--- src/rtl/pipeline_collapse.sv ---
// pipeline_collapse: valid/ready register pipeline whose stages advance
// independently, so bubbles collapse while the output is stalled. An optional
// input skid entry turns u_ready into a flop output. flush clears all beats.
module pipeline_collapse #(
   parameter int DATA_WIDTH      = 32,
   parameter int PIPELINE_STAGES = 4,
   parameter int READY_REG       = 0,
   localparam int CNT_W          = $clog2(PIPELINE_STAGES + 2)
) (
   input  logic                  clk,
   input  logic                  rst_n,
   input  logic                  flush,
   input  logic [DATA_WIDTH-1:0] u_data,
   input  logic                  u_valid,
   output logic                  u_ready,
   output logic [DATA_WIDTH-1:0] d_data,
   output logic                  d_valid,
   input  logic                  d_ready,
   output logic [CNT_W-1:0]      occupancy
);

   localparam int N = PIPELINE_STAGES;

   logic [N-1:0]          t_valid;
   logic [N-1:0]          t_valid_nxt;
   logic [DATA_WIDTH-1:0] t_data [N];
   logic [N:0]            rdy;
   logic                  chain;
   logic [N-1:0]          src_valid;
   logic [DATA_WIDTH-1:0] src_data [N];
   logic                  skid_valid;
   logic                  skid_valid_nxt;
   logic [DATA_WIDTH-1:0] skid_data;
   logic [CNT_W-1:0]      occ_nxt;

   // Ready chain from the output back to stage 0: a stage can load when it is
   // empty or when the stage ahead of it can load.
   always_comb begin
      // NOTE: chain is a blocking-assigned temporary in combinational logic;
      // it is read after being written within the same pass, never stored.
      chain  = d_ready;
      rdy[N] = chain;
      for (int i = N - 1; i >= 0; i--) begin
         chain  = ~t_valid[i] | chain;
         rdy[i] = chain;
      end
   end

   // Stage sources: stage 0 prefers a held skid beat over the upstream port.
   always_comb begin
      src_valid[0] = skid_valid | u_valid;
      src_data[0]  = skid_valid ? skid_data : u_data;
      for (int i = 1; i < N; i++) begin
         src_valid[i] = t_valid[i-1];
         src_data[i]  = t_data[i-1];
      end
   end

   // Next stage valids and the occupancy they imply.
   always_comb begin
      // NOTE: every output of this block gets a default before any branch,
      // so no path leaves a signal unassigned and no latch is inferred.
      t_valid_nxt = t_valid;
      occ_nxt     = '0;
      if (flush) begin
         t_valid_nxt = '0;
      end else begin
         for (int i = 0; i < N; i++) begin
            if (rdy[i]) t_valid_nxt[i] = src_valid[i];
         end
      end
      for (int i = 0; i < N; i++) begin
         occ_nxt = occ_nxt + CNT_W'(t_valid_nxt[i]);
      end
      occ_nxt = occ_nxt + CNT_W'(skid_valid_nxt);
   end

   generate
      if (READY_REG != 0) begin : g_skid
         assign u_ready = ~skid_valid & ~flush;

         // Skid fills when an accepted beat cannot enter stage 0 and empties
         // when stage 0 takes it; flush wins over both.
         always_comb begin
            skid_valid_nxt = skid_valid;
            if (flush)                          skid_valid_nxt = 1'b0;
            else if (u_valid & u_ready & ~rdy[0]) skid_valid_nxt = 1'b1;
            else if (rdy[0])                    skid_valid_nxt = 1'b0;
         end

         // Skid entry registers.
         always_ff @(posedge clk or negedge rst_n) begin
            if (!rst_n) begin
               skid_valid <= 1'b0;
               skid_data  <= '0;
            end else begin
               skid_valid <= skid_valid_nxt;
               if (u_valid & u_ready & ~rdy[0]) skid_data <= u_data;
            end
         end
      end else begin : g_no_skid
         assign u_ready        = rdy[0] & ~flush;
         assign skid_valid     = 1'b0;
         assign skid_valid_nxt = 1'b0;
         assign skid_data      = '0;
      end
   endgenerate

   // Stage registers and occupancy counter.
   always_ff @(posedge clk or negedge rst_n) begin
      if (!rst_n) begin
         t_valid   <= '0;
         occupancy <= '0;
         // NOTE: the payload array is reset as well so that d_data is a known
         // zero after reset rather than whatever the flops powered up with.
         for (int i = 0; i < N; i++) t_data[i] <= '0;
      end else begin
         t_valid   <= t_valid_nxt;
         occupancy <= occ_nxt;
         for (int i = 0; i < N; i++) begin
            if (!flush && rdy[i] && src_valid[i]) t_data[i] <= src_data[i];
         end
      end
   end

   assign d_valid = t_valid[N-1] & ~flush;
   assign d_data  = t_data[N-1];

endmodule

--- config.mk ---
export PLATFORM = asap7
export DESIGN_NAME = pipeline_collapse
export DESIGN_NICKNAME = d
export VERILOG_FILES = /design/src/rtl/pipeline_collapse.sv
export SDC_FILE = /design/constraint.sdc
export NUM_CORES = 1
export LEC_CHECK = 0
export ABC_AREA = 1
export BUFFER_PORTS_ARGS = -buffer_cell BUFx2_ASAP7_75t_R
export CAP_MARGIN = 15
export CORE_UTILIZATION = 50
export CORNER = BC
export CTS_CLUSTER_DIAMETER = 20
export DETAILED_ROUTE_END_ITERATION = 16
export PLACE_DENSITY = 0.74
export REMOVE_ABC_BUFFERS = 1
export SKIP_CTS_REPAIR_TIMING = 1
export SLEW_MARGIN = 20
export SYNTH_ARGS = -nofsm -noshare
export SYNTH_HDL_FRONTEND = slang
export SYNTH_SLANG_ARGS = --single-unit
--- constraint.sdc ---
# times in ps, capacitances in fF
create_clock -name clk -period 320 [get_ports clk]
set_input_delay 48 -clock clk [delete_from_list [all_inputs] [get_ports clk]]
set_output_delay 48 -clock clk [all_outputs]
set_load 3 [all_outputs]
==> results.toml, run 1 <==
[logic_synthesis]
yosysWarningCount = 1
synthDominantCellAreaShare = 0.552
syn_area_sq_um = 92.6
synth_cells = 564
syn_avg_cell_area_sq_um = 0.164
netlist-cell-type-count = 21
seq_area_frac_synth = 0.552
synth_seq_cells = 135
netlist.top_cell.by_area = "DFFASRHQNx1_ASAP7_75t_R"
synth.top_cells.by_area = "DFFASRHQNx1_ASAP7_75t_R 55%, AOI21x1_ASAP7_75t_R 6.9%, NOR2x1_ASAP7_75t_R 5.8%, NOR3x1_ASAP7_75t_R 5.5%, AO21x1_ASAP7_75t_R 5.4%"

[placed_design]
detailedPlace.worstSlack_ps = 75.8
final_weighted_congestion_in_routability_driven_placement = 0.532
placement.cell_area_sq_um = 105
hpwl_um = 1040
port_buffers = 73

[setup_path]
reg2regPathDepth = 9
critical_path.startpoint_type = "flop"
timing.reg2reg.setup_slack_ps = 80
critPathMaxStageDelay_ps = 53
critical_path.cell_chain = "NOR2x2 > NAND2x2 > NOR2x2 > AOI21x1 > BUFx2"
cp_data_arrival_time_ps = 212
required_ps = 272
crit_end_element = "output port"
crit_slowest_cell = "DFFASRHQNx1_ASAP7_75t_R"
worstPathMaxFanout = 4
critical-path-top-cell-by-count = "NOR2x2_ASAP7_75t_R"
timing_worst_setup_path_type = "flop to output port"

[power_and_ir_drop]
p_total_mw = 1.94
power.leakage_nw = 45.9
power.density_cell_area_nw_per_um2 = 17500
peakVddDrop_uv = 4680

[detailed_routing]
drt_wl_total_um = 1480
drt_pre_antenna_iters = 3
dr_wl_m3_um = 800
route.antenna.remaining_nets = 0
m4_wirelength_um = 118
remaining_drc_errors = 0
drt-initial-drc-count = 134
avgViaCountPerCell = 6.13
detailroute.via_count = 5409
avgRoutedWirePerCell_um = 1.67
route.layer.m2.wl_um = 489

[cts]
clk_pin_slew_ps = 11
tritoncts.num_buffers = 17
clock_sink_count = 135
ctsLongestPathBuffers = 2
clock_tree.htree_level_count = 4
cts_tree = "done"
clockRootBuffer = "BUFx4_ASAP7_75t_R"
clock_latency_ps = 61

[floorplan]
initial_core_util = 0.506
ioPinCount = 74
die_h_um = 15.6
core-area_sq_um = 183
rows = 50
die-area_sq_um = 244
chipWidth_um = 15.6

[timing]
timing_hold_violations_final = 0
slew_headroom = 0.610
final_critical_path_setup_slack_ps = 60.0
setup_repair_after_global_routing_missed_its_margin = "no"
hold_ws_ps = 2.28
fmaxAchievable_ghz = 3.85
finalCritPeriodShare = 0.813
setup_viol = 0
finClkSkew_ps = 3.57
period_minus_slack_ps = 260
slew_violations = 0
totalNegativeSetupSlack_ps = 0
transition_time_of_the_tightest_slew_check_pin_ps = 125

[outcome]
outcome = "finished clean"

[global_routing]
grt_pass1_wl_um = 2440
residual_overflow_from_global_routing = 0
grt_max_degree = 60
number_of_global_route_vias_before_repair = 5220
gr-usage-all-layers = 0.0781

[finish]
layout-area-overhead-vs-synth_pct = 19.5
n_antenna_cell = 0
final_net_count = 808
layout.cell_area.non_filler_sq_um = 111
layout-drive-gt1-share = 0.215

[hold_path]
min_delay_worst_type = "input port to asynchronous set/reset pin"

[job]
maxCapViolCount = 0
[metal layers]
layer,vias up,GRT usage,part of all wire
M7,-,0,0
M6,0,0,0
M5,0,0.0298,0.046
M4,69,0.0245,0.080
M3,273,0.168,0.54
M2,3020,0.160,0.33
M1,2047,-,-
[power breakdown]
group	internal, mW	switching, mW
Clock	0.447	0.233
Sequential	0.742	0.0774
Combinational	0.184	0.253
Total	1.37	0.564
[critical path, delay by kind of cell, from the launching register on]
family | cells | cell delay [ps]
AO/OA/AOI/OAI | 1 | 23
buffers and inverters | 1 | 24
flip-flops | 1 | 53
AND/OR/NAND/NOR | 3 | 48
[kinds of logic after synthesis]
logic type | synth area share
compound gates | 0.178
buf+inv | 0.0719
xor+xnor | 0.00346
flops | 0.552
simple gates | 0.191
other cells | 0.000472
fa+ha+maj | 0.00220
[final cells by class]
| cell class | count | area [sq um] |
|---|---|---|
| Inverter | 83 | 3.65 |
| Fill cell | 930 | 72.3 |
| Tap cell | 100 | 2.92 |
| Tie cell | 135 | 5.90 |
| Clock buffer | 31 | 5.34 |
| Timing Repair Buffer | 88 | 6.94 |
| Sequential cell | 135 | 51.2 |
| Multi-Input combinational cell | 310 | 34.7 |
[through the flow]
step,util,instances
after detailed placement,0.576,851
after CTS,0.605,882
after floorplan,-,663
after global routing,0.605,882
after global placement,0.576,851
final,0.605,882
[flip-flops by register name, indices dropped and copies added (netlist names)]
name and cells:
src_data 96, t_valid 4, occupancy 3, d_data 32
[layout by cell type, fill, tap and decap left out]
cell type                netlist  routed
NOR2x2_ASAP7_75t_R            31      31
NOR3x1_ASAP7_75t_R            32      32
NOR2x1_ASAP7_75t_R            61      61
FAx1_ASAP7_75t_R               1       1
INVx1_ASAP7_75t_R             82      82
INVx2_ASAP7_75t_R              1       1
BUFx12_ASAP7_75t_R             0       4
DFFASRHQNx1_ASAP7_75t_R      135     135
NAND2x1_ASAP7_75t_R           22      22
NAND3x2_ASAP7_75t_R            2       2
BUFx3_ASAP7_75t_R              6      11
BUFx10_ASAP7_75t_R             0      16
OA21x2_ASAP7_75t_R            11      11
AND2x2_ASAP7_75t_R             1       1
NAND2x2_ASAP7_75t_R            1       1
AO21x1_ASAP7_75t_R            57      57
BUFx6f_ASAP7_75t_R             4       5
BUFx4_ASAP7_75t_R              0       1
OAI21x1_ASAP7_75t_R           34      34
BUFx2_ASAP7_75t_R             23      79
AOI21x1_ASAP7_75t_R           55      55
XOR2x2_ASAP7_75t_R             2       2
BUFx8_ASAP7_75t_R              0       3
TIEHIx1_ASAP7_75t_R            1     135
[cell usage after synthesis, drive strengths merged]
library cell and n:
AND2 1, FA 1, INV 83, NAND2 23, BUF 35, AO21 57, TIEHI 1, NAND3 2
AOI21 55, OAI21 34, XOR2 2, DFFASRHQN 135, OA21 11, NOR3 32, NOR2 92
[final timing paths]
kind / start / end
min reg2reg: src_data[66]$_DFFE_PN0P_ / src_data[34]$_DFFE_PN0P_
min in group clk: u_data[17] / src_data[81]$_DFFE_PN0P_
max: t_valid[3]$_DFF_PN0_ / u_ready
max reg2reg: t_valid[3]$_DFF_PN0_ / occupancy[1]$_DFF_PN0_
min: rst_n / d_data[23]$_DFFE_PN0P_
max in group asynchronous: rst_n / src_data[37]$_DFFE_PN0P_
No activity file was read; power rests on OpenSTA's default activity.
==> run 2, diff against run 1 <==
clock period = 240 ps   (was 320 ps; I/O delays follow)
==> run 2 against run 1 <==
The run now ends with negative setup slack unresolved; sequential share of layout area fell by 2.2 points; wire length rose by 6.4%; largest power group unchanged; critical path depth rose by 1; worst hold slack improved by 0.20 ps; critical endpoint unchanged; combinational power rose by 40%; global-route usage rose by 0.25 points; utilization rose by 3.0 points; via count rose by 5.4%; first-iteration DRC count rose by 3.7%; non-clock buffer count rose by 64.
==> results.toml, run 2 (synthesis results as in run 1) <==
[floorplan]
core-area_sq_um = 183
die-area_sq_um = 244
initial_core_util = 0.506
chipWidth_um = 15.6
die_h_um = 15.6
ioPinCount = 74
rows = 50

[placed_design]
placedCellCount = 854
placement.cell_area_sq_um = 106
port_buffers = 73
hpwl_um = 1050
final_weighted_congestion_in_routability_driven_placement = 0.514

[cts]
clock_latency_ps = 62
ctsLongestPathBuffers = 2
tritoncts.num_buffers = 17
cts_tree = "done"
clock_sink_count = 135
clock_tree.htree_level_count = 4
clk_pin_slew_ps = 11
clockRootBuffer = "BUFx4_ASAP7_75t_R"

[timing]
transition_time_of_the_tightest_slew_check_pin_ps = 110
final_critical_path_setup_slack_ps = -0.448
slew_headroom = 0.657
fmaxAchievable_ghz = 4.16
finalCritPeriodShare = 1.00
setup_viol = 1
hold_ws_ps = 2.48
timing_hold_violations_final = 0
slew_violations = 0
setup_repair_after_global_routing_missed_its_margin = "yes"
period_minus_slack_ps = 240
finClkSkew_ps = 3.66

[setup_path]
worstPathMaxFanout = 5
regToRegStartpoint = "t_valid[3]$_DFF_PN0_"
critPathMaxStageDelay_ps = 49
timing_worst_setup_path_type = "flop to output port"
critPathCapture = "u_ready"
timing.reg2reg.setup_slack_ps = 6
capture_instance_of_the_worst_register_to_register_path = "occupancy[1]$_DFF_PN0_"
critical_path.startpoint_type = "flop"
required_ps = 204
critical_path.cell_chain = "NOR2x2 > NAND2x2 > NOR2x2 > AOI21x1 > BUFx6f > BUFx6f"
crit_slowest_cell = "DFFASRHQNx1_ASAP7_75t_R"
crit_end_element = "output port"
reg2regPathDepth = 9
startpoint = "t_valid[3]$_DFF_PN0_"
cp_data_arrival_time_ps = 204

[finish]
final_core_utilization = 0.635
n_antenna_cell = 0
layout-drive-gt1-share = 0.275
commonest_non_fill_non_tap_cells_in_the_layout = "135 x DFFASRHQNx1_ASAP7_75t_R, 135 x TIEHIx1_ASAP7_75t_R, 115 x BUFx2_ASAP7_75t_R, 82 x INVx1_ASAP7_75t_R, 61 x NOR2x1_ASAP7_75t_R"
filler_cell_count = 916
finish.cell_count_without_fillers = 947
layout-area-overhead-vs-synth_pct = 25.4
final_net_count = 872
largest_register_ffs = 96
layout.cell_area.non_filler_sq_um = 116

[hold_path]
min_delay_worst_type = "input port to flop"
min-delay-start = "u_data[6]"

[power_and_ir_drop]
peakVddDrop_uv = 5970
share_of_total_power_consumed_by_net_switching = 0.295
power.share.combinational = 0.229
power.density_cell_area_nw_per_um2 = 22900
cellInternalPower_mw = 1.87
share_clk_of_total_power = 0.359
power.switching_uw = 786
power_frac_seq = 0.411
power.leakage_nw = 50.1

[global_routing]
grt_pass1_wl_um = 2520
residual_overflow_from_global_routing = 0
number_of_global_route_vias_before_repair = 5300
gr-usage-all-layers = 0.0806
grt_max_degree = 49

[detailed_routing]
detailroute.via_count = 5701
avgRoutedWirePerCell_um = 1.66
drt-initial-drc-count = 139
avgViaCountPerCell = 6.02
drt_wl_total_um = 1570
remaining_drc_errors = 0
drt_pre_antenna_iters = 4
route.antenna.remaining_nets = 0

[outcome]
outcome = "finished, violations left"
violations = "negative setup slack"

[job]
maxCapViolCount = 0
[run 2: changes by cell type in the layout (fill, tap and decap cells not counted), sizes merged]
cell  before  now
BUF      119  181
INV       83   86
[run 2: layer usage]
metal  GRT usage  vias to the layer above  wire length, um
M7             0                        -                0
M6             0                        0                0
M5        0.0360                        0               64
M4        0.0209                       66              117
M3         0.178                      274              870
M2         0.159                     3185              518
M1             -                     2176                -
[run 2: through the flow]
stage / worst slack (ps) / TNS (ps) / total power [mW]
6_report: -0.448 / -0.448 / 2.66
5_1_grt: -9.70 / -10.5 / 2.74
4_1_cts: -21.8 / -21.8 / 2.65
3_5_place_dp: 7.53 / 0 / 1.70
3_3_place_gp: 11.5 / 0 / 1.68
2_1_floorplan: -50.1 / -2640 / 1.54
[run 2: final cells by class]
type / instances / area, sq um / share of cell area
sequential: 135 / 51.2 / 0.440
clock inverter: 3 / 0.277 / 0.00238
timing repair buffer: 152 / 12.1 / 0.104
tap: 100 / 2.92 / 0.0251
clock buffer: 29 / 5.39 / 0.0464
tie: 135 / 5.90 / 0.0508
multi-input combinational: 310 / 34.7 / 0.299
inverter: 83 / 3.65 / 0.0314
[run 2: power by group through the flow]
stage / Clock, mW / Combinational (mW) / Sequential (mW)
after detailed placement: 0 / 0.585 / 1.11
after floorplan: 0 / 0.444 / 1.10
after global placement: 0 / 0.577 / 1.11
after global routing: 0.992 / 0.640 / 1.10
final: 0.956 / 0.610 / 1.09
after CTS: 0.963 / 0.588 / 1.09
[run 2: critical path: cells and delay by family, from the launching register on]
kind	cells	cell delay (ps)
flip-flops	1	49
AO/OA/AOI/OAI	1	17
buffers and inverters	2	32
AND/OR/NAND/NOR	3	41
[run 2: worst min-delay path by stage]
| stage | endpoint | slack [ps] | cells after the start |
|---|---|---|---|
| 2_1_floorplan | d_data[0]$_DFFE_PN0P_ | 19 | 0 |
| 3_3_place_gp | src_data[34]$_DFFE_PN0P_ | 38 | 1 |
| 3_5_place_dp | src_data[33]$_DFFE_PN0P_ | 38 | 1 |
| 4_1_cts | src_data[48]$_DFFE_PN0P_ | -14 | 1 |
| 5_1_grt | src_data[69]$_DFFE_PN0P_ | 0.09 | 4 |
| 6_report | src_data[70]$_DFFE_PN0P_ | 2 | 4 |
==> run 3, diff against run 2 <==
CELL_PAD_IN_SITES_DETAIL_PLACEMENT = 1   (was not set)
CELL_PAD_IN_SITES_GLOBAL_PLACEMENT = 1   (was not set)
CORE_UTILIZATION = 49   (was 50)
CTS_BUF_LIST = BUFx4_ASAP7_75t_R BUFx8_ASAP7_75t_R BUFx16f_ASAP7_75t_R   (was not set)
CTS_CLUSTER_SIZE = 28   (was not set)
PLACE_DENSITY = 0.85   (was 0.74)
==> run 3 against run 2 <==
The flow still finishes with violations (negative setup slack); sequential power hardly changed; flip-flop and latch count stayed put; via count is 9.8% higher; final cell count is 5.8% higher; total power is 8.9% higher; utilization is 2.0 points higher; critical path depth is 1 lower; first-iteration DRC count is 9.4% higher; clock-buffer cell count is 8 lower; largest cell class unchanged.
==> results.toml, run 3 (synthesis results as in run 1) <==
[outcome]
outcome = "finished, violations left"
violations = "negative setup slack"

[detailed_routing]
drt_pre_antenna_iters = 4
drt-initial-drc-count = 152
avgViaCountPerCell = 6.25
drt_wl_total_um = 2010
detailroute.via_count = 6259
remaining_drc_errors = 0
topRoutingLayerUsed = "M5"
m4_wirelength_um = 150
route.antenna.remaining_nets = 0
dr_wl_m3_um = 1160
avgRoutedWirePerCell_um = 2.00
route.layer.m2.wl_um = 626

[cts]
clockRootBuffer = "BUFx4_ASAP7_75t_R"
clock_tree.htree_level_count = 4
clk_pin_slew_ps = 10
ctsLongestPathBuffers = 2
clock_latency_ps = 81
cts_tree = "done"
clock_sink_count = 135
tritoncts.num_buffers = 17

[floorplan]
rows = 50
ioPinCount = 74
chipWidth_um = 15.7
initial_core_util = 0.500
core-area_sq_um = 185
die_h_um = 15.7
die-area_sq_um = 248

[setup_path]
timing_worst_setup_path_type = "flop to output port"
crit_end_element = "output port"
cp_data_arrival_time_ps = 209
required_ps = 204
startpoint = "t_valid[3]$_DFF_PN0_"
critical_path.startpoint_type = "flop"
worstPathMaxFanout = 6
regToRegStartpoint = "t_valid[3]$_DFF_PN0_"

[global_routing]
number_of_global_route_vias_before_repair = 5625
grt_pass1_wl_um = 2820
residual_overflow_from_global_routing = 0
grt_max_degree = 65
gr-usage-all-layers = 0.0894

[finish]
final_net_count = 927
layout-drive-gt1-share = 0.319
mostFrequentLayoutCell = "BUFx2_ASAP7_75t_R"
largest_register_ffs = 96
layout.cell_area.non_filler_sq_um = 121
commonest_non_fill_non_tap_cells_in_the_layout = "171 x BUFx2_ASAP7_75t_R, 135 x DFFASRHQNx1_ASAP7_75t_R, 135 x TIEHIx1_ASAP7_75t_R, 82 x INVx1_ASAP7_75t_R, 61 x NOR2x1_ASAP7_75t_R"
layout-area-overhead-vs-synth_pct = 30.9
n_antenna_cell = 0

[timing]
slew_headroom = 0.537
finClkSkew_ps = 9.38
final_critical_path_setup_slack_ps = -5.12
fmaxAchievable_ghz = 4.08
finalCritPeriodShare = 1.02
hold_ws_ps = 0.389
setup_viol = 1
timing_hold_violations_final = 0
setup_repair_after_global_routing_missed_its_margin = "yes"
period_minus_slack_ps = 245
transition_time_of_the_tightest_slew_check_pin_ps = 148
slew_violations = 0

[power_and_ir_drop]
share_clk_of_total_power = 0.398
power.density_cell_area_nw_per_um2 = 23900
power_frac_seq = 0.381
peakVddDrop_uv = 9550
p_total_mw = 2.90
power.share.combinational = 0.221
share_of_total_power_consumed_by_net_switching = 0.307
power.switching_uw = 888
power.leakage_nw = 54.3
cellInternalPower_mw = 2.01

[placed_design]
placement.cell_area_sq_um = 106
hpwl_um = 1150
final_weighted_congestion_in_routability_driven_placement = 0.535
port_buffers = 73
detailedPlace.worstSlack_ps = 7.36

[job]
maxCapViolCount = 0

[hold_path]
min-delay-start = "u_data[24]"
min_delay_worst_type = "input port to flop"
## run 3: cell count changes in the layout (fill, tap and decap cells not counted), sizes merged
cell and delta:
BUF +47, INV +8
## run 3: worst paths after layout
path	cells past startpoint	end	slack, ps
setup reg to reg	10	occupancy[1]$_DFF_PN0_	3
max in group asynchronous	5	d_data[1]$_DFFE_PN0P_	158
min in group asynchronous	5	d_data[2]$_DFFE_PN0P_	8
hold reg to reg	1	src_data[16]$_DFFE_PN0P_	34
hold / removal	5	src_data[88]$_DFFE_PN0P_	0.4
setup / recovery	5	u_ready	-5
## run 3: power by group through the flow
stage,Combinational (mW),Sequential (mW),Clock (mW)
final,0.640,1.10,1.15
after CTS,0.598,1.10,1.15
after global routing,0.671,1.11,1.19
after floorplan,0.444,1.10,0
after global placement,0.580,1.11,0
after detailed placement,0.591,1.11,0
## run 3: per-stage QoR
| stage | TNS, ps | util | cells |
|---|---|---|---|
| 3_5_place_dp | 0 | 0.573 | 857 |
| 3_3_place_gp | 0 | 0.573 | 857 |
| 6_report | -5.12 | 0.655 | 1002 |
| 2_1_floorplan | -2640 | - | 663 |
| 4_1_cts | -28.3 | 0.609 | 889 |
| 5_1_grt | -20.0 | 0.655 | 1002 |
## run 3: critical path, cell delays in order, from the launching register on
cell                     delay, ps
DFFASRHQNx1_ASAP7_75t_R         49
NOR2x2_ASAP7_75t_R              13
NAND2x2_ASAP7_75t_R             13
NOR2x2_ASAP7_75t_R              10
AOI21x1_ASAP7_75t_R             23
BUFx3_ASAP7_75t_R               22
## run 3: layout make-up
class	instances	area, sq um
multi-input combinational	310	34.7
clock buffer	21	5.86
tie	135	5.90
sequential	135	51.2
clock inverter	11	0.875
inverter	83	3.65
timing repair buffer	207	16.1
tap	100	2.92
fill	1333	64.0
## run 3: layer usage
metal  global-route usage  vias up
M5                 0.0314        0
M2                  0.182     3520
M3                  0.200      375
M6                      0        0
M7                      0        -
M1                      -     2286
M4                 0.0212       78
